File: src/rtl/ps2_lcd_pkg.sv
// Shared types, scancode constants and helper functions for the PS/2 to LCD
// character-memory writer.
package ps2_lcd_pkg;

  // Frame receiver states
  typedef enum logic [1:0] {
    RX_IDLE = 2'd0,
    RX_RECV = 2'd1,
    RX_STOP = 2'd2
  } rx_state_e;

  // Decode / write states of the top-level sequencer
  typedef enum logic [1:0] {
    ST_IDLE   = 2'd0,
    ST_DECODE = 2'd1,
    ST_WRITE  = 2'd2,
    ST_BKSP   = 2'd3
  } state_e;

  localparam logic [7:0] PS2_BREAK  = 8'hF0;
  localparam logic [7:0] PS2_EXT    = 8'hE0;
  localparam logic [7:0] PS2_BKSP   = 8'h66;
  localparam logic [7:0] PS2_LSHIFT = 8'h12;
  localparam logic [7:0] PS2_RSHIFT = 8'h59;
  localparam logic [7:0] LCD_SPACE  = 8'h20;
  localparam logic       RS_DATA    = 1'b1;

  // Odd parity over data bits plus parity bit: the XOR of all nine must be 1
  function automatic logic odd_parity_ok(input logic [8:0] bits);
    return ^bits;
  endfunction

  // Scancode set 2 make-code to ASCII; returns {valid, ascii}.
  // Letters come out uppercase when 'upper' is set, otherwise lowercase.
  function automatic logic [8:0] scancode_to_ascii(input logic [7:0] code,
                                                   input logic       upper);
    logic       valid;
    logic       letter;
    logic [7:0] ascii;
    valid  = 1'b1;
    letter = 1'b1;
    ascii  = 8'h00;
    case (code)
      8'h1C: ascii = 8'h41;
      8'h32: ascii = 8'h42;
      8'h21: ascii = 8'h43;
      8'h23: ascii = 8'h44;
      8'h24: ascii = 8'h45;
      8'h2B: ascii = 8'h46;
      8'h34: ascii = 8'h47;
      8'h33: ascii = 8'h48;
      8'h43: ascii = 8'h49;
      8'h3B: ascii = 8'h4A;
      8'h42: ascii = 8'h4B;
      8'h4B: ascii = 8'h4C;
      8'h3A: ascii = 8'h4D;
      8'h31: ascii = 8'h4E;
      8'h44: ascii = 8'h4F;
      8'h4D: ascii = 8'h50;
      8'h15: ascii = 8'h51;
      8'h2D: ascii = 8'h52;
      8'h1B: ascii = 8'h53;
      8'h2C: ascii = 8'h54;
      8'h3C: ascii = 8'h55;
      8'h2A: ascii = 8'h56;
      8'h1D: ascii = 8'h57;
      8'h22: ascii = 8'h58;
      8'h35: ascii = 8'h59;
      8'h1A: ascii = 8'h5A;
      8'h45: begin ascii = 8'h30; letter = 1'b0; end
      8'h16: begin ascii = 8'h31; letter = 1'b0; end
      8'h1E: begin ascii = 8'h32; letter = 1'b0; end
      8'h26: begin ascii = 8'h33; letter = 1'b0; end
      8'h25: begin ascii = 8'h34; letter = 1'b0; end
      8'h2E: begin ascii = 8'h35; letter = 1'b0; end
      8'h36: begin ascii = 8'h36; letter = 1'b0; end
      8'h3D: begin ascii = 8'h37; letter = 1'b0; end
      8'h3E: begin ascii = 8'h38; letter = 1'b0; end
      8'h46: begin ascii = 8'h39; letter = 1'b0; end
      8'h29: begin ascii = LCD_SPACE; letter = 1'b0; end
      default: begin valid = 1'b0; letter = 1'b0; end
    endcase
    if (letter && !upper) begin
      ascii = ascii | 8'h20;
    end else begin
      ascii = ascii;
    end
    return {valid, ascii};
  endfunction

endpackage

File: src/rtl/ps2_rx_frame.sv
// PS/2 frame receiver: synchronises the keyboard lines, detects falling
// clock edges, shifts in start/8 data/parity/stop, checks the frame and
// abandons a partial frame after TIMEOUT_CYCLES without a falling edge.
module ps2_rx_frame
  import ps2_lcd_pkg::*;
#(
  parameter int TIMEOUT_CYCLES = 50000
) (
  input  logic       clk_i,
  input  logic       rst_ni,
  input  logic       ps2_clk_i,
  input  logic       ps2_data_i,
  output logic       code_valid_o,
  output logic [7:0] code_o,
  output logic       frame_err_o
);

  localparam int CW = $clog2(TIMEOUT_CYCLES + 1);
  localparam logic [CW-1:0] TMO_ZERO = CW'(0);
  localparam logic [CW-1:0] TMO_ONE  = CW'(1);
  localparam logic [CW-1:0] TMO_LAST = CW'(TIMEOUT_CYCLES - 1);

  logic [1:0]    clk_sync_q;
  logic          clk_prev_q;
  logic [1:0]    data_sync_q;
  rx_state_e     state_q, state_d;
  logic [3:0]    bit_cnt_q, bit_cnt_d;
  logic [8:0]    shift_q, shift_d;
  logic [CW-1:0] tmo_q, tmo_d;
  logic          frame_err_q, frame_err_d;
  logic          valid_s;
  logic          fall_s;
  logic          bit_s;

  assign fall_s = clk_prev_q & ~clk_sync_q[1];
  assign bit_s  = data_sync_q[1];

  // Two-flop synchronisers (idle-high preset) plus history flop for edge detect
  always_ff @(posedge clk_i or negedge rst_ni) begin
    if (!rst_ni) begin
      clk_sync_q  <= 2'b11;
      clk_prev_q  <= 1'b1;
      data_sync_q <= 2'b11;
    end else begin
      clk_sync_q  <= {clk_sync_q[0], ps2_clk_i};
      clk_prev_q  <= clk_sync_q[1];
      data_sync_q <= {data_sync_q[0], ps2_data_i};
    end
  end

  // Frame state, shift register, bit counter, timeout counter and error pulse
  always_ff @(posedge clk_i or negedge rst_ni) begin
    if (!rst_ni) begin
      state_q     <= RX_IDLE;
      bit_cnt_q   <= 4'd0;
      shift_q     <= 9'd0;
      tmo_q       <= TMO_ZERO;
      frame_err_q <= 1'b0;
    end else begin
      state_q     <= state_d;
      bit_cnt_q   <= bit_cnt_d;
      shift_q     <= shift_d;
      tmo_q       <= tmo_d;
      frame_err_q <= frame_err_d;
    end
  end

  // Next-state logic; the timeout counter counts the edge cycle itself,
  // so it reaches TIMEOUT_CYCLES exactly that many cycles after the edge
  always_comb begin
    state_d     = state_q;
    bit_cnt_d   = bit_cnt_q;
    shift_d     = shift_q;
    tmo_d       = tmo_q;
    frame_err_d = 1'b0;
    valid_s     = 1'b0;
    case (state_q)
      RX_IDLE: begin
        tmo_d = TMO_ZERO;
        if (fall_s) begin
          if (!bit_s) begin
            state_d   = RX_RECV;
            bit_cnt_d = 4'd0;
            tmo_d     = TMO_ONE;
          end else begin
            frame_err_d = 1'b1;
          end
        end else begin
          state_d = RX_IDLE;
        end
      end
      RX_RECV: begin
        if (fall_s) begin
          tmo_d     = TMO_ONE;
          shift_d   = {bit_s, shift_q[8:1]};
          bit_cnt_d = bit_cnt_q + 4'd1;
          if (bit_cnt_q == 4'd8) begin
            state_d = RX_STOP;
          end else begin
            state_d = RX_RECV;
          end
        end else if (tmo_q == TMO_LAST) begin
          frame_err_d = 1'b1;
          state_d     = RX_IDLE;
        end else begin
          tmo_d = tmo_q + TMO_ONE;
        end
      end
      RX_STOP: begin
        if (fall_s) begin
          state_d = RX_IDLE;
          if (bit_s && odd_parity_ok(shift_q)) begin
            valid_s = 1'b1;
          end else begin
            frame_err_d = 1'b1;
          end
        end else if (tmo_q == TMO_LAST) begin
          frame_err_d = 1'b1;
          state_d     = RX_IDLE;
        end else begin
          tmo_d = tmo_q + TMO_ONE;
        end
      end
      default: begin
        state_d = RX_IDLE;
      end
    endcase
  end

  assign code_valid_o = valid_s;
  assign code_o       = shift_q[7:0];
  assign frame_err_o  = frame_err_q;

endmodule

File: src/rtl/ps2_lcd_writer.sv
// PS/2 keyboard to LCD character-memory writer. Decodes make-codes, tracks
// break prefixes and a wrapping cursor, and issues single-cycle writes.
// Optional build macro KBD_SHIFT_EN: track shift keys and emit lowercase
// letters unless shift is held.
module ps2_lcd_writer
  import ps2_lcd_pkg::*;
#(
  parameter int TIMEOUT_CYCLES = 50000,
  parameter int NUM_CELLS      = 32
) (
  input  logic       clk,
  input  logic       rst,
  input  logic       ps2_clk,
  input  logic       ps2_data,
  output logic       wr_en,
  output logic [5:0] wr_addr,
  output logic [8:0] wr_data,
  output logic [5:0] cursor,
  output logic       frame_err
);

  localparam logic [5:0] LAST_CELL = 6'(NUM_CELLS - 1);

  logic       code_valid_s;
  logic [7:0] rx_code_s;
  logic       upper_s;
  logic [8:0] lookup_s;

  state_e     state_q, state_d;
  logic [7:0] code_q, code_d;
  logic       break_q, break_d;
  logic [5:0] cursor_q, cursor_d;
  logic       wr_en_q, wr_en_d;
  logic [5:0] wr_addr_q, wr_addr_d;
  logic [8:0] wr_data_q, wr_data_d;

`ifdef KBD_SHIFT_EN
  logic shift_held_q, shift_held_d;
  logic is_shift_s;
  assign upper_s    = shift_held_q;
  assign is_shift_s = (code_q == PS2_LSHIFT) || (code_q == PS2_RSHIFT);

  // Shift-held flag
  always_ff @(posedge clk or negedge rst) begin
    if (!rst) begin
      shift_held_q <= 1'b0;
    end else begin
      shift_held_q <= shift_held_d;
    end
  end
`else
  assign upper_s = 1'b1;
`endif

  assign lookup_s = scancode_to_ascii(code_q, upper_s);

  ps2_rx_frame #(
    .TIMEOUT_CYCLES(TIMEOUT_CYCLES)
  ) u_rx (
    .clk_i        (clk),
    .rst_ni       (rst),
    .ps2_clk_i    (ps2_clk),
    .ps2_data_i   (ps2_data),
    .code_valid_o (code_valid_s),
    .code_o       (rx_code_s),
    .frame_err_o  (frame_err)
  );

  // Sequencer state, captured code, break flag, cursor and write port
  always_ff @(posedge clk or negedge rst) begin
    if (!rst) begin
      state_q   <= ST_IDLE;
      code_q    <= 8'h00;
      break_q   <= 1'b0;
      cursor_q  <= 6'd0;
      wr_en_q   <= 1'b0;
      wr_addr_q <= 6'd0;
      wr_data_q <= 9'd0;
    end else begin
      state_q   <= state_d;
      code_q    <= code_d;
      break_q   <= break_d;
      cursor_q  <= cursor_d;
      wr_en_q   <= wr_en_d;
      wr_addr_q <= wr_addr_d;
      wr_data_q <= wr_data_d;
    end
  end

  // Decode the received code; write strobe is registered on entry to
  // WRITE/BKSP so it is high during that one-cycle state
  always_comb begin
    state_d   = state_q;
    code_d    = code_q;
    break_d   = break_q;
    cursor_d  = cursor_q;
    wr_en_d   = 1'b0;
    wr_addr_d = wr_addr_q;
    wr_data_d = wr_data_q;
`ifdef KBD_SHIFT_EN
    shift_held_d = shift_held_q;
`endif
    case (state_q)
      ST_IDLE: begin
        if (code_valid_s) begin
          code_d  = rx_code_s;
          state_d = ST_DECODE;
        end else begin
          state_d = ST_IDLE;
        end
      end
      ST_DECODE: begin
        state_d = ST_IDLE;
        if (code_q == PS2_BREAK) begin
          break_d = 1'b1;
        end else if (code_q == PS2_EXT) begin
          break_d = break_q;
        end else if (break_q) begin
          break_d = 1'b0;
`ifdef KBD_SHIFT_EN
          if (is_shift_s) begin
            shift_held_d = 1'b0;
          end else begin
            shift_held_d = shift_held_q;
          end
        end else if (is_shift_s) begin
          shift_held_d = 1'b1;
`endif
        end else if (code_q == PS2_BKSP) begin
          state_d = ST_BKSP;
          if (cursor_q != 6'd0) begin
            cursor_d  = cursor_q - 6'd1;
            wr_en_d   = 1'b1;
            wr_addr_d = cursor_q - 6'd1;
            wr_data_d = {RS_DATA, LCD_SPACE};
          end else begin
            cursor_d = 6'd0;
          end
        end else if (lookup_s[8]) begin
          state_d   = ST_WRITE;
          wr_en_d   = 1'b1;
          wr_addr_d = cursor_q;
          wr_data_d = {RS_DATA, lookup_s[7:0]};
          if (cursor_q == LAST_CELL) begin
            cursor_d = 6'd0;
          end else begin
            cursor_d = cursor_q + 6'd1;
          end
        end else begin
          state_d = ST_IDLE;
        end
      end
      ST_WRITE: begin
        state_d = ST_IDLE;
      end
      ST_BKSP: begin
        state_d = ST_IDLE;
      end
      default: begin
        state_d = ST_IDLE;
      end
    endcase
  end

  assign wr_en   = wr_en_q;
  assign wr_addr = wr_addr_q;
  assign wr_data = wr_data_q;
  assign cursor  = cursor_q;

endmodule

File: config.mk
export PLATFORM = ihp-sg13g2
export DESIGN_NAME = ps2_lcd_writer
export DESIGN_NICKNAME = d
export VERILOG_FILES = /design/src/rtl/ps2_lcd_pkg.sv /design/src/rtl/ps2_rx_frame.sv /design/src/rtl/ps2_lcd_writer.sv
export SDC_FILE = /design/constraint.sdc
export NUM_CORES = 1
export LEC_CHECK = 0
export BUFFER_PORTS_ARGS = -buffer_cell sg13g2_buf_2
export CORE_MARGIN = 20
export CORE_UTILIZATION = 50
export DETAILED_ROUTE_END_ITERATION = 6
export PLACE_DENSITY = 0.78
export SLEW_MARGIN = 20
export SYNTH_ARGS = -nofsm -noshare
export SYNTH_HDL_FRONTEND = slang
export SYNTH_SLANG_ARGS = --single-unit
File: constraint.sdc
create_clock -name clk -period 1.6 [get_ports clk]
set_clock_uncertainty 0.2 [all_clocks]
set_input_delay 0.16 -clock clk [delete_from_list [all_inputs] [get_ports clk]]
set_output_delay 0.16 -clock clk [all_outputs]
set_load 0.1 [all_outputs]
File: ihp-sg13g2_excerpts/config.mk
# From ihp-sg13g2/config.mk (excerpt)
# The design's config.mk overrides what is set with ?=.
export DONT_USE_CELLS += \
sg13g2_lgcp_1 \
sg13g2_sighold \
sg13g2_slgcp_1 \
sg13g2_dfrbp_2
export MIN_ROUTING_LAYER    ?= Metal2
export MAX_ROUTING_LAYER    ?= Metal5
File: ihp-sg13g2_excerpts/tech.lef
# From ihp-sg13g2/lef/sg13g2_tech.lef (excerpt)
LAYER Metal2
  TYPE ROUTING ;
  DIRECTION VERTICAL ;
  PITCH 0.48 ;
  WIDTH 0.20 ;
END Metal2
LAYER Metal3
  TYPE ROUTING ;
  DIRECTION HORIZONTAL ;
  PITCH 0.42 ;
  WIDTH 0.20 ;
END Metal3
LAYER Metal4
  TYPE ROUTING ;
  DIRECTION VERTICAL ;
  PITCH 0.48 ;
  WIDTH 0.20 ;
END Metal4
LAYER Metal5
  TYPE ROUTING ;
  DIRECTION HORIZONTAL ;
  PITCH 0.42 ;
  WIDTH 0.20 ;
END Metal5
# From ihp-sg13g2/lef/sg13g2_stdcell.lef (excerpt)
SITE CoreSite
  CLASS CORE ;
  SIZE 0.48 BY 3.78 ;
END CoreSite
File: ihp-sg13g2_excerpts/setRC.tcl
# From ihp-sg13g2/setRC.tcl (excerpt)
# kohm/um and pF/um, for estimates until the routed wires are extracted.
set_layer_rc -layer Metal2 -resistance 2.53519E-03 -capacitance 1.69121E-04
set_layer_rc -layer Metal3 -resistance 1.54329E-03 -capacitance 1.82832E-04
set_layer_rc -layer Metal4 -resistance 6.31424E-04 -capacitance 1.66454E-04
set_layer_rc -layer Metal5 -resistance 6.84051E-04 -capacitance 8.57431E-05
set_wire_rc -signal -resistance 2.07259E-03 -capacitance 1.73072E-04
set_wire_rc -clock -resistance 2.48603E-03 -capacitance 1.44812E-04
File: ihp-sg13g2_excerpts/cells.lib
/* An excerpt, not the whole library; the values are those that the flow read. It holds, for a
   selection of cell families, the type with the most instances after synthesis (run 1). It also
   covers part of the worst setup path after synthesis (run 1). Delay tables are given for some arcs
   of that path. Of an arc's conditions, only those that set its delay on the path are kept. The
   other tables are samples, cut to their first index points. Everything else is left out. */
/* ihp-sg13g2/lib/sg13g2_stdcell_typ_1p20V_25C.lib */
library (sg13g2_stdcell_typ_1p20V_25C) {
  delay_model : table_lookup;
  capacitive_load_unit (1,pf);
  leakage_power_unit : "1pW";
  time_unit : "1ns";
  voltage_unit : "1V";
  input_threshold_pct_fall : 50;
  input_threshold_pct_rise : 50;
  nom_temperature : 25;
  nom_voltage : 1.2;
  output_threshold_pct_fall : 50;
  output_threshold_pct_rise : 50;
  slew_lower_threshold_pct_fall : 20;
  slew_lower_threshold_pct_rise : 20;
  slew_upper_threshold_pct_fall : 80;
  slew_upper_threshold_pct_rise : 80;
  operating_conditions (sg13g2_stdcell_typ_1p20V_25C) {
    process : 1;
    temperature : 25;
    voltage : 1.2;
  }
  lu_table_template (TIMING_DELAY_7x7ds1) {
    variable_1 : input_net_transition;
    variable_2 : total_output_net_capacitance;
  }
  power_lut_template (passive_POWER_7x1ds1) {
    variable_1 : input_transition_time;
  }
  cell (sg13g2_a21o_1) {
    area : 12.7008;
    pin (X) {
      direction : "output";
      function : "((A1*A2)+B1)";
      timing () {
        related_pin : "B1";
        timing_sense : positive_unate;
        timing_type : combinational;
        when : "(A1 * !A2)";
        cell_fall (TIMING_DELAY_7x7ds1) {
          index_1 ("0.0186, 0.0966, 0.174, 0.3294, 0.6408, 1.263, 2.5074");
          index_2 ("0.001, 0.0234, 0.039, 0.0648, 0.108, 0.18, 0.3");
          values ( \
            "0.0901402, 0.154753, 0.190701, 0.248833, 0.345181, 0.505336, 0.771759", \
            "0.12255, 0.187535, 0.223801, 0.282021, 0.378277, 0.538487, 0.805015", \
            "0.146158, 0.212662, 0.249121, 0.307515, 0.404032, 0.564307, 0.83072", \
            "0.180788, 0.24963, 0.286374, 0.344934, 0.441959, 0.602351, 0.869126", \
            "0.228856, 0.303456, 0.340949, 0.39918, 0.496167, 0.656833, 0.923722", \
            "0.291131, 0.376099, 0.414691, 0.472539, 0.569275, 0.729958, 0.997325", \
            "0.370661, 0.475097, 0.517637, 0.578478, 0.676273, 0.835808, 1.10286" \
          );
        }
      }
    }
    pin (A1) {
      direction : "input";
      capacitance : 0.00271758;
    }
    pin (A2) {
      direction : "input";
      capacitance : 0.00280734;
    }
    pin (B1) {
      direction : "input";
      capacitance : 0.00263163;
    }
  }
  cell (sg13g2_buf_1) {
    area : 7.2576;
    cell_leakage_power : 110.317;
    pin (X) {
      direction : "output";
      function : "A";
      timing () {
        related_pin : "A";
        timing_sense : positive_unate;
        timing_type : combinational;
        cell_fall (TIMING_DELAY_7x7ds1) {
          index_1 ("0.0186, 0.0966, 0.174, 0.3294, 0.6408, 1.263, 2.5074");
          index_2 ("0.001, 0.0234, 0.039, 0.0648, 0.108, 0.18, 0.3");
          values ( \
            "0.0526983, 0.107891, 0.142774, 0.200168, 0.296146, 0.455843, 0.722237", \
            "0.0854813, 0.142136, 0.177085, 0.234525, 0.330515, 0.491617, 0.756459", \
            "0.105421, 0.163464, 0.198522, 0.256115, 0.352066, 0.511884, 0.778005", \
            "0.132725, 0.194589, 0.229552, 0.287209, 0.383192, 0.54323, 0.809102", \
            "0.16867, 0.237272, 0.27227, 0.32979, 0.425438, 0.585066, 0.851331", \
            "0.212305, 0.292907, 0.329177, 0.387075, 0.482603, 0.641712, 0.908017", \
            "0.262584, 0.362418, 0.402889, 0.463657, 0.559591, 0.719389, 0.985341" \
          );
        }
      }
    }
    pin (A) {
      direction : "input";
      capacitance : 0.00226339;
    }
  }
  cell (sg13g2_dfrbpq_1) {
    area : 48.9888;
    cell_leakage_power : 510.516;
    pin (Q) {
      direction : "output";
      function : "IQ";
    }
    pin (CLK) {
      direction : "input";
      capacitance : 0.00276968;
      internal_power () {
        rise_power (passive_POWER_7x1ds1) {
          index_1 ("0.0186, 0.0966");
          values ( \
            "0.0110468, 0.0106605" \
          );
        }
      }
    }
    pin (D) {
      direction : "input";
      capacitance : 0.00141962;
    }
    pin (RESET_B) {
      direction : "input";
      capacitance : 0.00508666;
    }
    ff (IQ,IQN) {
      clear : "RESET_B'";
      clocked_on : "CLK";
      next_state : "D";
    }
  }
  cell (sg13g2_nand2_1) {
    area : 7.2576;
    cell_leakage_power : 81.2456;
    pin (Y) {
      direction : "output";
      function : "!(A*B)";
    }
    pin (A) {
      direction : "input";
      capacitance : 0.00288593;
    }
    pin (B) {
      direction : "input";
      capacitance : 0.00297812;
    }
  }
  cell (sg13g2_nor2_1) {
    area : 7.2576;
    cell_leakage_power : 82.9235;
    pin (Y) {
      direction : "output";
      function : "!(A+B)";
    }
    pin (A) {
      direction : "input";
      capacitance : 0.00304068;
    }
    pin (B) {
      direction : "input";
      capacitance : 0.00291906;
    }
  }
  cell (sg13g2_o21ai_1) {
    area : 9.072;
    cell_leakage_power : 126.64;
    pin (Y) {
      direction : "output";
      function : "!((A1+A2)*B1)";
    }
    pin (A1) {
      direction : "input";
      capacitance : 0.00337155;
    }
    pin (A2) {
      direction : "input";
      capacitance : 0.0033406;
    }
    pin (B1) {
      direction : "input";
      capacitance : 0.00320963;
    }
  }
}
# The excerpt's cells in the synthesized netlist (run 1)
# synth_cells_by_type
cell	n	area_um2
dfrbpq_1	69	3380.2
o21ai_1	68	616.9
nand2_1	34	246.8
nor2_1	29	210.5
buf_1	26	188.7
a21o_1	13	165.1
other types (33)	264	3054.7
total	503	7862.9

# Cell delays on the worst setup path before layout (run 1)
# OpenSTA, ideal clock, no wires.
# synth_path_start
path_kind	register to register
launch_clock_arrival_ns	0.0000
# synth_arcs
cell	pins	edges	input_transition_ns	fanout	load_pF	cell_delay_ns
dfrbpq_1	CLK -> Q	rise -> fall	0.0000	2	0.1022	0.3747
buf_1	A -> X	fall -> fall	0.3140	6	0.0217	0.1867
or3_1	B -> X	fall -> fall	0.0795	3	0.0099	0.1800
nor4_2	D -> Y	fall -> rise	0.0626	7	0.0219	0.2028
a21oi_1	A2 -> Y	rise -> fall	0.2696	2	0.0079	0.1488
and4_1	D -> X	fall -> fall	0.0954	1	0.0025	0.1188
and3_1	C -> X	fall -> fall	0.0239	2	0.0054	0.0832
a21o_1	B1 -> X	fall -> fall	0.0295	1	0.0014	0.0959
# synth_capture
t_arrival_ns	1.3908
required_time_ns	1.2791
slack_ns	-0.1118

==> results.py, run 1 <==
metrics = {
    "timing": {
        "fin_crit_sh_pct": 105,
        "final_hold_viol_count": 0,
        "drv_fanout": 1,
        "fmax_ghz": 0.598,
        "grt_setup_unrepaired": "true",
        "fin_crit_ps": 1670,
        "slew_viol_final": 0,
        "slew_headroom_pct": 87.9,
        "worst_slack_ps": -73.6,
        "tightest_slew_ps": 304,
        "setup_viol": 17,
        "tns_ps": -912,
    },
    "global_route": {
        "overflow": 0,
        "grt_pass1_wl_um": 24700,
        "grt_max_degree": 17,
        "track_usage_pct": 7.76,
        "grt_pass1_vias": 4114,
        "antenna_found_initial": 0,
    },
    "final_layout": {
        "seq_area_sq_um": 3400,
        "stdcell_count": 671,
        "postLayoutCellArea_sq_um": 9490,
        "fill_cells": 744,
        "final_nets": 662,
        "final_util_pct": 62.9,
        "diodes": 0,
        "multiInputGateArea_sq_um": 3860,
        "area_growth_pct": 20.7,
        "layout-drive-gt1-share_pct": 17.1,
    },
    "min_path": {
        "holdCritPathClass": "register to register",
        "hp-start": "u_rx.clk_sync_q[0]$_DFF_PN1_",
        "min_to": "u_rx.clk_sync_q[1]$_DFF_PN1_",
        "holdPathStages": 0,
    },
    "routing": {
        "ant_nets": 0,
        "wl_metal4_um": 967,
        "first_iter_violations": 280,
        "drt_pass1_iterations": 4,
        "wl_metal2_um": 8130,
        "highest_layer": "Metal4",
        "drc": 0,
        "metal3_length_um": 6150,
        "routed_wl_um": 15200,
        "routedWlPerCell_um": 22.7,
        "via_count": 4257,
        "vias_per_cell": 6.34,
    },
    "power": {
        "power_density_nw_per_um2": 514,
        "swShare_pct": 22.2,
        "p_int_w": 0.00380,
        "pwr-share-comb_pct": 17.0,
        "seq_power_share_pct": 56.0,
        "clkPwrFrac_pct": 27.0,
        "leakagePower_nw": 418,
        "ir_drop_mv": 6.19,
        "switchingPower_w": 0.00108,
    },
    "clocking": {
        "cts.path.max_buffers": 2,
        "cts_tree": "done",
        "clk_latency_ps": 340,
        "cts.clk_slew.worst_paths_ps": 40,
        "numCtsBuffers": 17,
        "htreeDepth": 4,
        "cts.sinks": 69,
        "clockRootBuffer": "buf_4",
    },
    "setup_path": {
        "r2r_end": "cursor[3]$_DFFE_PN0P_",
        "cp_slowest_stage_delay_ps": 230,
        "crit_arrival_ps": 1670,
        "cp-end-kind": "register",
        "crit_path_max_fanout": 8,
        "cp_common_cell": "nand4_1",
        "worstPathRequired_ps": 1590,
        "rr_worst_depth": 8,
        "r2r-start": "code_q[5]$_DFFE_PN0P_",
        "rrSetupSlack_ps": -70,
        "worst_setup_path_start_kind": "register",
        "crit_slowest_cell": "dfrbpq_2",
        "cp_cell_sequence": "nor2b_2 > nand4_1 > a21o_1 > and4_2 > nand4_1 > buf_2 > nand2_2 > o21ai_1",
        "crit_type": "register to register",
    },
    "yosys": {
        "synth_area_leaders": "dfrbpq_1 (43%), o21ai_1 (7.8%), mux2_1 (4.8%)",
        "syn_area_per_cell_sq_um": 15.6,
        "synth.most_common_cell": "dfrbpq_1",
        "ys_ff_latch": 69,
        "yosysSeqAreaShare_pct": 43.0,
        "yosys.area.top_type_share_pct": 43.0,
        "syn_nets": 507,
        "ys.flop_type": "dfrbpq_1",
        "synth-warning-count": 1,
        "synth_top_area_cell": "dfrbpq_1",
        "synth_cell_types": 39,
        "synth_cells": 503,
        "netlist_area_sq_um": 7860,
        "ys_top_cells_by_count": "dfrbpq_1 (69), o21ai_1 (68), nand2_1 (34)",
    },
    "die": {
        "coreArea_sq_um": 15100,
        "num_tap_cells": 0,
        "ioPinCount": 27,
        "start_util_pct": 52.1,
        "dieWidth_um": 165,
        "num_rows": 32,
        "die-area_sq_um": 27400,
        "fp.dieH_um": 165,
    },
    "placement": {
        "placed_area_sq_um": 8640,
        "gp_congestion": 0.535,
        "dpl.cell_count": 613,
        "dp_hpwl_um": 11500,
        "numPortBuffers": 25,
    },
    "run": {
        "max-cap-violations": 0,
    },
    "run_status": {
        "status": "complete, but fails checks",
        "violations": "max-fanout violations, negative setup slack",
    },
}
critical path, delay by kind of cell (launching register included):
kind                   cells  cell delay (ps)
buffers and inverters      1              120
AND/OR/NAND/NOR            5              680
AO/OA/AOI/OAI              2              300
flip-flops                 1              230
cells in the final DEF, fill, tap and decap left out, types with 13 or more instances in the layout:
cell type  synthesis  layout
buf_1             26     127
o21ai_1           68      68
dfrbpq_1          69      60
buf_2              5      45
nand2_1           34      33
inv_1             20      30
nor2_1            29      28
buf_8              9      25
nand2b_1          23      23
mux2_1            21      21
a22oi_1           19      19
a21oi_1           21      19
nor3_1            16      15
and2_1            15      15
a21o_1            13      13
flip-flops by register name (all words and copies together) (netlist names):
signal / flops
break_q: 1
code_q: 8
cursor: 6
state_q: 2
u_rx.bit_cnt_q: 4
u_rx.clk_prev_q: 1
u_rx.clk_sync_q: 2
u_rx.data_sync_q: 2
u_rx.frame_err_o: 1
u_rx.shift_q: 9
u_rx.state_q: 2
u_rx.tmo_q: 16
wr_addr: 6
wr_data: 8
wr_en: 1
logic make-up after synthesis:
logic type / count (synthesis) / synth area share [%]
other cells: 1 / 0.0923
flops: 69 / 43.0
buf+inv: 70 / 9.16
simple gates: 202 / 24.4
xor+xnor: 16 / 2.95
compound gates: 124 / 15.5
mux: 21 / 4.85
layout make-up:
class | instances | share of cell area, %
Clock buffer | 21 | 4.43
Tie cell | 1 | 0.0765
Clock inverter | 11 | 0.631
Inverter | 23 | 1.55
Sequential cell | 69 | 35.8
Multi-Input combinational cell | 363 | 40.6
Timing Repair Buffer | 183 | 16.9
metal layers:
layer | global-route usage [%] | vias up
Metal1 | - | 2131
Metal2 | 20.6 | 1917
Metal3 | 11.3 | 209
Metal4 | 0.252 | 0
Metal5 | 0 | -
what timing repair did:
action,4_1_cts,5_1_grt
setup buffers,13,10
resized for setup,22,14
endpoints found under the setup margin,21,31
endpoints found under the hold margin,10,0
pin swaps,13,11
hold buffers,3,0
per-stage QoR:
stage          hold WS (ps)  power [W]  worst slack [ps]
3_3_place_gp          -10.5    0.00351             -78.3
5_1_grt                5.36    0.00508              -145
2_1_floorplan         -16.4    0.00333              2.59
6_report               4.36    0.00488             -73.6
3_5_place_dp          -6.94    0.00356              -146
4_1_cts                7.85    0.00489             -38.1
power by group through the flow:
stage | Sequential [W] | Combinational, W | Clock, W
final | 0.00274 | 0.000829 | 0.00132
after global routing | 0.00276 | 0.000910 | 0.00142
after CTS | 0.00274 | 0.000816 | 0.00133
after detailed placement | 0.00276 | 0.000803 | 0
after global placement | 0.00275 | 0.000765 | 0
after floorplan | 0.00271 | 0.000620 | 0
how the worst max path moves through the flow:
| stage | cells past startpoint | startpoint | slack, ps | endpoint |
|---|---|---|---|---|
| global placement | 8 | code_q[5]$_DFFE_PN0P_ | -80 | cursor[1]$_DFFE_PN0P_ |
| global route | 8 | code_q[5]$_DFFE_PN0P_ | -150 | cursor[4]$_DFFE_PN0P_ |
| finish | 8 | code_q[5]$_DFFE_PN0P_ | -70 | cursor[3]$_DFFE_PN0P_ |
| floorplan | 11 | code_q[6]$_DFFE_PN0P_ | 3 | wr_addr[1]$_DFFE_PN0P_ |
| CTS | 8 | code_q[5]$_DFFE_PN0P_ | -40 | cursor[3]$_DFFE_PN0P_ |
| detailed placement | 8 | code_q[5]$_DFFE_PN0P_ | -150 | cursor[3]$_DFFE_PN0P_ |
(Power assumes the default switching activity.)
==> inputs of run 2 (changes only) <==
--- a/config.mk
+++ b/config.mk
@@ -5,6 +5,7 @@
 export SDC_FILE = /design/constraint.sdc
 export NUM_CORES = 1
 export LEC_CHECK = 0
+export ABC_AREA = 1
 export BUFFER_PORTS_ARGS = -buffer_cell sg13g2_buf_2
 export CORE_MARGIN = 20
 export CORE_UTILIZATION = 50
==> results.py, run 2 <==
metrics = {
    "final_layout": {
        "top_register": "u_rx.tmo_q",
        "area_growth_pct": 15.8,
        "largest_reg_flops": 16,
        "seq_area_sq_um": 3400,
        "final_nets": 626,
        "diodes": 0,
        "stdcell_count": 631,
        "layout-drive-gt1-share_pct": 27.1,
        "postLayoutCellArea_sq_um": 8590,
        "reg_top3": "u_rx.tmo_q x16, u_rx.shift_q x9",
        "layout_common_cells": "nand2_1 (74), inv_1 (66), dfrbpq_1 (57)",
        "multiInputGateArea_sq_um": 3470,
        "fill_cells": 773,
        "final_common_cell": "nand2_1",
    },
    "placement": {
        "gp_congestion": 0.483,
        "place_ws_ps": -59.9,
        "placed_area_sq_um": 7710,
        "numPortBuffers": 25,
        "dpl.cell_count": 573,
        "dp_hpwl_um": 9010,
    },
    "clocking": {
        "cts.path.max_buffers": 2,
        "cts_tree": "done",
        "clk_latency_ps": 330,
        "htreeDepth": 4,
        "clockRootBuffer": "buf_4",
        "cts.sinks": 69,
        "cts.clk_slew.worst_paths_ps": 30,
        "numCtsBuffers": 17,
    },
    "yosys": {
        "netlist_area_sq_um": 7420,
        "ys.flop_type": "dfrbpq_1",
        "synth_area_leaders": "dfrbpq_1 (46%), nand2_1 (8.5%), o21ai_1 (6.1%)",
        "yosys.area.top_type_share_pct": 45.6,
        "yosysSeqAreaShare_pct": 45.6,
        "ys_top_cells_by_count": "nand2_1 (87), dfrbpq_1 (69), inv_1 (57)",
        "synth.most_common_cell": "nand2_1",
        "synth-warning-count": 1,
        "synth_cells": 523,
        "synth_top_area_cell": "dfrbpq_1",
        "synth_cell_types": 33,
        "ys_ff_latch": 69,
        "syn_area_per_cell_sq_um": 14.2,
        "syn_nets": 527,
    },
    "global_route": {
        "grt_max_degree": 17,
        "antenna_found_initial": 0,
        "grt_pass1_vias": 3514,
        "track_usage_pct": 6.41,
        "grt_pass1_wl_um": 19800,
        "overflow": 0,
    },
    "timing": {
        "setup_viol": 7,
        "slew_headroom_pct": 91.2,
        "drv_fanout": 1,
        "slew_viol_final": 0,
        "worst_slack_ps": -20.7,
        "tightest_slew_ps": 220,
        "fin_crit_sh_pct": 101,
        "grt_setup_unrepaired": "true",
        "final_hold_viol_count": 0,
        "hold_ws_ps": 6.89,
        "fmax_ghz": 0.617,
        "fin_crit_ps": 1620,
    },
    "routing": {
        "routedWlPerCell_um": 19.7,
        "routed_wl_um": 12400,
        "via_count": 3639,
        "drt_pass1_iterations": 4,
        "drc": 0,
        "first_iter_violations": 208,
        "ant_nets": 0,
        "vias_per_cell": 5.77,
    },
    "die": {
        "coreArea_sq_um": 14200,
        "fp.dieH_um": 162,
        "num_rows": 31,
        "ioPinCount": 27,
        "start_util_pct": 52.1,
        "dieWidth_um": 162,
        "num_tap_cells": 0,
        "die-area_sq_um": 26200,
    },
    "setup_path": {
        "cp-end-kind": "register",
        "worst_setup_path_start_kind": "register",
        "crit_type": "register to register",
        "crit_arrival_ps": 1640,
        "crit_path_max_fanout": 8,
        "worstPathRequired_ps": 1620,
    },
    "min_path": {
        "holdCritPathClass": "register to register",
    },
    "run_status": {
        "violations": "max-fanout violations, negative setup slack",
        "status": "complete, but fails checks",
    },
    "power": {
        "power_density_nw_per_um2": 534,
        "leakagePower_nw": 401,
        "p_total_w": 0.00459,
        "ir_drop_mv": 7.62,
    },
    "run": {
        "max-cap-violations": 0,
    },
}
run 2: area by class of cell:
| type | count | share of cell area (%) |
|---|---|---|
| Tie cell | 1 | 0.0844 |
| Multi-Input combinational cell | 368 | 40.3 |
| Inverter | 65 | 4.37 |
| Sequential cell | 69 | 39.6 |
| Timing Repair Buffer | 100 | 10.4 |
| Clock inverter | 11 | 0.697 |
| Clock buffer | 17 | 4.56 |
run 2: final timing paths:
check                           cells past startpoint  slack (ps)                          to                          from
worst max-delay path                               14         -20      wr_data[6]$_DFFE_PN0P_         code_q[6]$_DFFE_PN0P_
worst min-delay path                                0           7   u_rx.clk_prev_q$_DFF_PN1_  u_rx.clk_sync_q[1]$_DFF_PN1_
worst max register to register                     14         -20      wr_data[6]$_DFFE_PN0P_         code_q[6]$_DFFE_PN0P_
worst min register to register                      0           7   u_rx.clk_prev_q$_DFF_PN1_  u_rx.clk_sync_q[1]$_DFF_PN1_
max in group asynchronous                           4         530      wr_data[1]$_DFFE_PN0P_                           rst
min in group asynchronous                           2         210  u_rx.tmo_q[13]$_DFFE_PN0P_                           rst
run 2: what timing repair did:
| action | 4_1_cts | 5_1_grt |
|---|---|---|
| pin swaps | 5 | 21 |
| setup endpoints to repair | 18 | 22 |
| gates resized for setup | 6 | 35 |
| setup buffers | 3 | 23 |
| endpoints found under the hold margin | 14 | 0 |
| hold buffers | 5 | 0 |
run 2: cell families (layout without fill, tap and decap cells):
| kind of cell | Yosys count | in the layout | share of synthesized area (%) |
|---|---|---|---|
| flip-flops | 69 | 69 | 45.6 |
| XOR/XNOR | 11 | 11 | 2.15 |
| buffers and inverters | 85 | 193 | 8.92 |
| AO/OA/AOI/OAI | 76 | 76 | 9.68 |
| other | 1 | 1 | 0.0978 |
| AND/OR/NAND/NOR | 281 | 281 | 33.6 |
run 2: stage by stage:
stage               setup TNS [ps]  utilization, %
floorplan                        0               -
global placement                 0            54.2
detailed placement            -864            54.2
CTS                              0            58.2
global route                 -1420            60.4
finish                       -89.2            60.4
run 2: layer usage:
metal | global-route usage (%) | vias up | routed length, um
Metal1 | - | 1930 | -
Metal2 | 16.5 | 1613 | 6720
Metal5 | 0 | - | 0
Metal4 | 0 | 0 | 480
Metal3 | 9.93 | 96 | 5230
run 2: power by group:
part | internal [W] | switching [W] | total, W
Combinational | 0.000247 | 0.000370 | 0.000617
Clock | 0.000773 | 0.000487 | 0.00126
Sequential | 0.00261 | 0.0000994 | 0.00271
run 2: worst max-delay path, cell delays in order, from the launching register on:
cell and delay (ps):
dfrbpq_2 200, nor2_2 110, nand2_2 80, nor2_2 170, nand2_2 90, nand2_2 50
nor2_2 40, nand3_1 60, nor2_2 50, nand2_2 50, nand3_1 120, buf_2 130
buf_8 90, nand2_2 40, nand2_2 40
==> inputs of run 3 (changes only) <==
--- a/config.mk
+++ b/config.mk
@@ -14,4 +14,5 @@
 export SLEW_MARGIN = 20
 export SYNTH_ARGS = -nofsm -noshare
 export SYNTH_HDL_FRONTEND = slang
+export SYNTH_HIERARCHICAL = 1
 export SYNTH_SLANG_ARGS = --single-unit
==> results.py, run 3 <==
metrics = {
    "setup_path": {
        "worstPathRequired_ps": 1610,
        "worst_setup_path_start_kind": "register",
        "crit_slowest_cell": "dfrbpq_2",
        "crit_path_max_fanout": 8,
        "rr_worst_depth": 13,
        "r2r-start": "code_q[3]$_DFFE_PN0P_",
        "cp_slowest_stage_delay_ps": 220,
        "crit_arrival_ps": 1660,
        "cp-end-kind": "register",
        "cp_cell_sequence": "inv_2 > nand2_2 > nor2_2 > buf_1 > o21ai_1 > nand3_1 > nor3_2 > nand2_2 > nand3_1 > buf_4 > buf_8 > nand2_1 > nand2_1",
        "r2r_end": "wr_data[0]$_DFFE_PN0P_",
        "cp-startpoint": "code_q[3]$_DFFE_PN0P_",
        "rrSetupSlack_ps": -50,
        "crit_type": "register to register",
    },
    "yosys": {
        "ys.flop_type": "dfrbpq_1",
        "yosys.area.top_type_share_pct": 46.3,
        "netlist_area_sq_um": 7300,
        "synth_area_leaders": "dfrbpq_1 (46%), nand2_1 (9.1%), nor2_1 (6.3%)",
        "synth.most_common_cell": "nand2_1",
        "ys_top_cells_by_count": "nand2_1 (92), dfrbpq_1 (69), nor2_1 (63)",
        "synth_cells": 515,
        "syn_area_per_cell_sq_um": 14.2,
        "synth-warning-count": 4,
        "synth_cell_types": 31,
        "yosysSeqAreaShare_pct": 46.3,
        "synth_top_area_cell": "dfrbpq_1",
        "ys_ff_latch": 69,
        "syn_nets": 519,
    },
    "power": {
        "ir_drop_mv": 8.93,
        "clkPwrFrac_pct": 25.1,
        "pwr-share-comb_pct": 19.4,
        "swShare_pct": 22.6,
        "switchingPower_w": 0.00113,
        "seq_power_share_pct": 55.5,
        "p_int_w": 0.00386,
        "power_density_nw_per_um2": 568,
        "leakagePower_nw": 388,
    },
    "timing": {
        "drv_fanout": 1,
        "worst_slack_ps": -54.1,
        "slew_headroom_pct": 88.2,
        "setup_viol": 22,
        "grt_setup_unrepaired": "true",
        "fmax_ghz": 0.605,
        "final_hold_viol_count": 0,
        "tightest_slew_ps": 296,
        "fin_crit_ps": 1650,
        "fin_crit_sh_pct": 103,
        "slew_viol_final": 0,
    },
    "min_path": {
        "holdCritPathClass": "register to register",
        "min_to": "u_rx/clk_prev_q$_DFF_PN1_",
        "hp-start": "u_rx/clk_sync_q[1]$_DFF_PN1_",
        "holdPathStages": 0,
    },
    "clocking": {
        "cts.sinks": 69,
        "htreeDepth": 4,
        "cts.clk_slew.worst_paths_ps": 30,
        "clk_latency_ps": 330,
        "cts_tree": "done",
        "cts.path.max_buffers": 2,
        "clockRootBuffer": "buf_4",
        "numCtsBuffers": 17,
    },
    "die": {
        "ioPinCount": 27,
        "start_util_pct": 51.7,
        "fp.dieH_um": 161,
        "coreArea_sq_um": 14100,
        "die-area_sq_um": 25900,
        "dieWidth_um": 161,
        "num_rows": 31,
        "num_tap_cells": 0,
    },
    "global_route": {
        "grt_max_degree": 17,
        "antenna_found_initial": 0,
        "grt_pass1_vias": 3491,
        "track_usage_pct": 6.84,
        "overflow": 0,
        "grt_pass1_wl_um": 20800,
    },
    "routing": {
        "first_iter_violations": 248,
        "wl_metal2_um": 7490,
        "routed_wl_um": 13400,
        "wl_metal4_um": 719,
        "metal3_length_um": 5200,
        "drc": 0,
        "vias_per_cell": 5.95,
        "routedWlPerCell_um": 20.9,
        "drt_pass1_iterations": 4,
        "via_count": 3814,
        "ant_nets": 0,
    },
    "final_layout": {
        "layout_common_cells": "nand2_1 (81), buf_1 (70), inv_1 (61)",
        "fill_cells": 739,
        "top_register": "u_rx/tmo_q",
        "postLayoutCellArea_sq_um": 8780,
        "largest_reg_flops": 16,
        "reg_top3": "u_rx/tmo_q x16, u_rx/shift_q x9",
        "area_growth_pct": 20.2,
        "layout-drive-gt1-share_pct": 25.3,
        "final_util_pct": 62.2,
        "final_common_cell": "nand2_1",
        "final_nets": 636,
        "diodes": 0,
    },
    "placement": {
        "numPortBuffers": 25,
        "placed_area_sq_um": 7770,
        "place_ws_ps": -90.5,
        "gp_congestion": 0.503,
        "dp_hpwl_um": 9540,
    },
    "run_status": {
        "status": "complete, but fails checks",
        "violations": "max-fanout violations, negative setup slack",
    },
    "run": {
        "max-cap-violations": 0,
    },
}
-- run 3: cell count changes after synthesis, sizes merged, moves of 3 or more --
cell / change
nand2: -13
xnor2: +5
nand2b: +6
mux2: +8
nand4: +4
nor2: +7
nor2b: -4
a21oi: +10
nor3: -4
o21ai: -19
inv: -3
and3: -3
-- run 3: repair_timing --
action,CTS,global route
hold buffers,5,0
pin swaps,1,23
setup buffers,5,31
gates cloned,0,0
setup endpoints to repair,15,35
endpoints found under the hold margin,9,0
resized for setup,12,46
-- run 3: area by class of cell --
cell class / instances / area (sq um) / share of cell area, %
clock buffer: 17 / 392 / 4.46
clock inverter: 11 / 59.9 / 0.682
inverter: 62 / 377 / 4.30
multi-input combinational: 362 / 3450 / 39.3
timing repair buffer: 119 / 1090 / 12.5
tie: 1 / 7.26 / 0.0826
sequential: 69 / 3400 / 38.8
-- run 3: per-stage QoR --
step           setup TNS [ps]  std cells  power, W  hold WS [ps]
2_1_floorplan               0        515   0.00337         -16.4
3_3_place_gp             -256        571   0.00353         -14.7
3_5_place_dp             -556        573   0.00357         -13.4
4_1_cts                 -19.0        611   0.00495          16.5
5_1_grt                 -3860        641   0.00521          31.1
6_report                 -502        641   0.00499          22.6
-- run 3: worst max-delay path by stage --
| stage | to | slack [ps] | cells past startpoint |
|---|---|---|---|
| 2_1_floorplan | wr_addr[0]$_DFFE_PN0P_ | 4 | 11 |
| 3_3_place_gp | code_q[0]$_DFFE_PN0P_ | -50 | 10 |
| 3_5_place_dp | code_q[2]$_DFFE_PN0P_ | -90 | 10 |
| 4_1_cts | code_q[3]$_DFFE_PN0P_ | -10 | 10 |
| 5_1_grt | wr_data[0]$_DFFE_PN0P_ | -170 | 13 |
| 6_report | wr_data[0]$_DFFE_PN0P_ | -50 | 13 |
-- run 3: metal layers --
metal,part of all wire (%),global-route usage [%],vias up
Metal1,-,-,1958
Metal2,56,18.9,1713
Metal3,39,9.51,143
Metal4,5.4,0.0703,0
Metal5,0,0,-
-- run 3: critical path, delay by kind of cell (launching register included) --
family	cells	cell delay (ps)
AND/OR/NAND/NOR	8	670
buffers and inverters	4	320
flip-flops	1	220
AO/OA/AOI/OAI	1	110
-- run 3: cell families (layout without fill, tap and decap cells) --
logic type      count (synthesis)  after routing  share of synthesized area [%]
compound gates                 67             67                           8.54
xor+xnor                       14             14                           2.78
buf+inv                        83            209                           8.20
flops                          69             69                           46.3
mux                             8              8                           1.99
other cells                     1              1                         0.0994
simple gates                  273            273                           32.1
-- run 3: power by group through the flow --
stage | sequential, W | combinational [W] | clock, W
final | 0.00277 | 0.000966 | 0.00126
after global routing | 0.00279 | 0.00107 | 0.00135
after CTS | 0.00276 | 0.000917 | 0.00127
after detailed placement | 0.00279 | 0.000787 | 0
after global placement | 0.00277 | 0.000763 | 0
after floorplan | 0.00278 | 0.000594 | 0
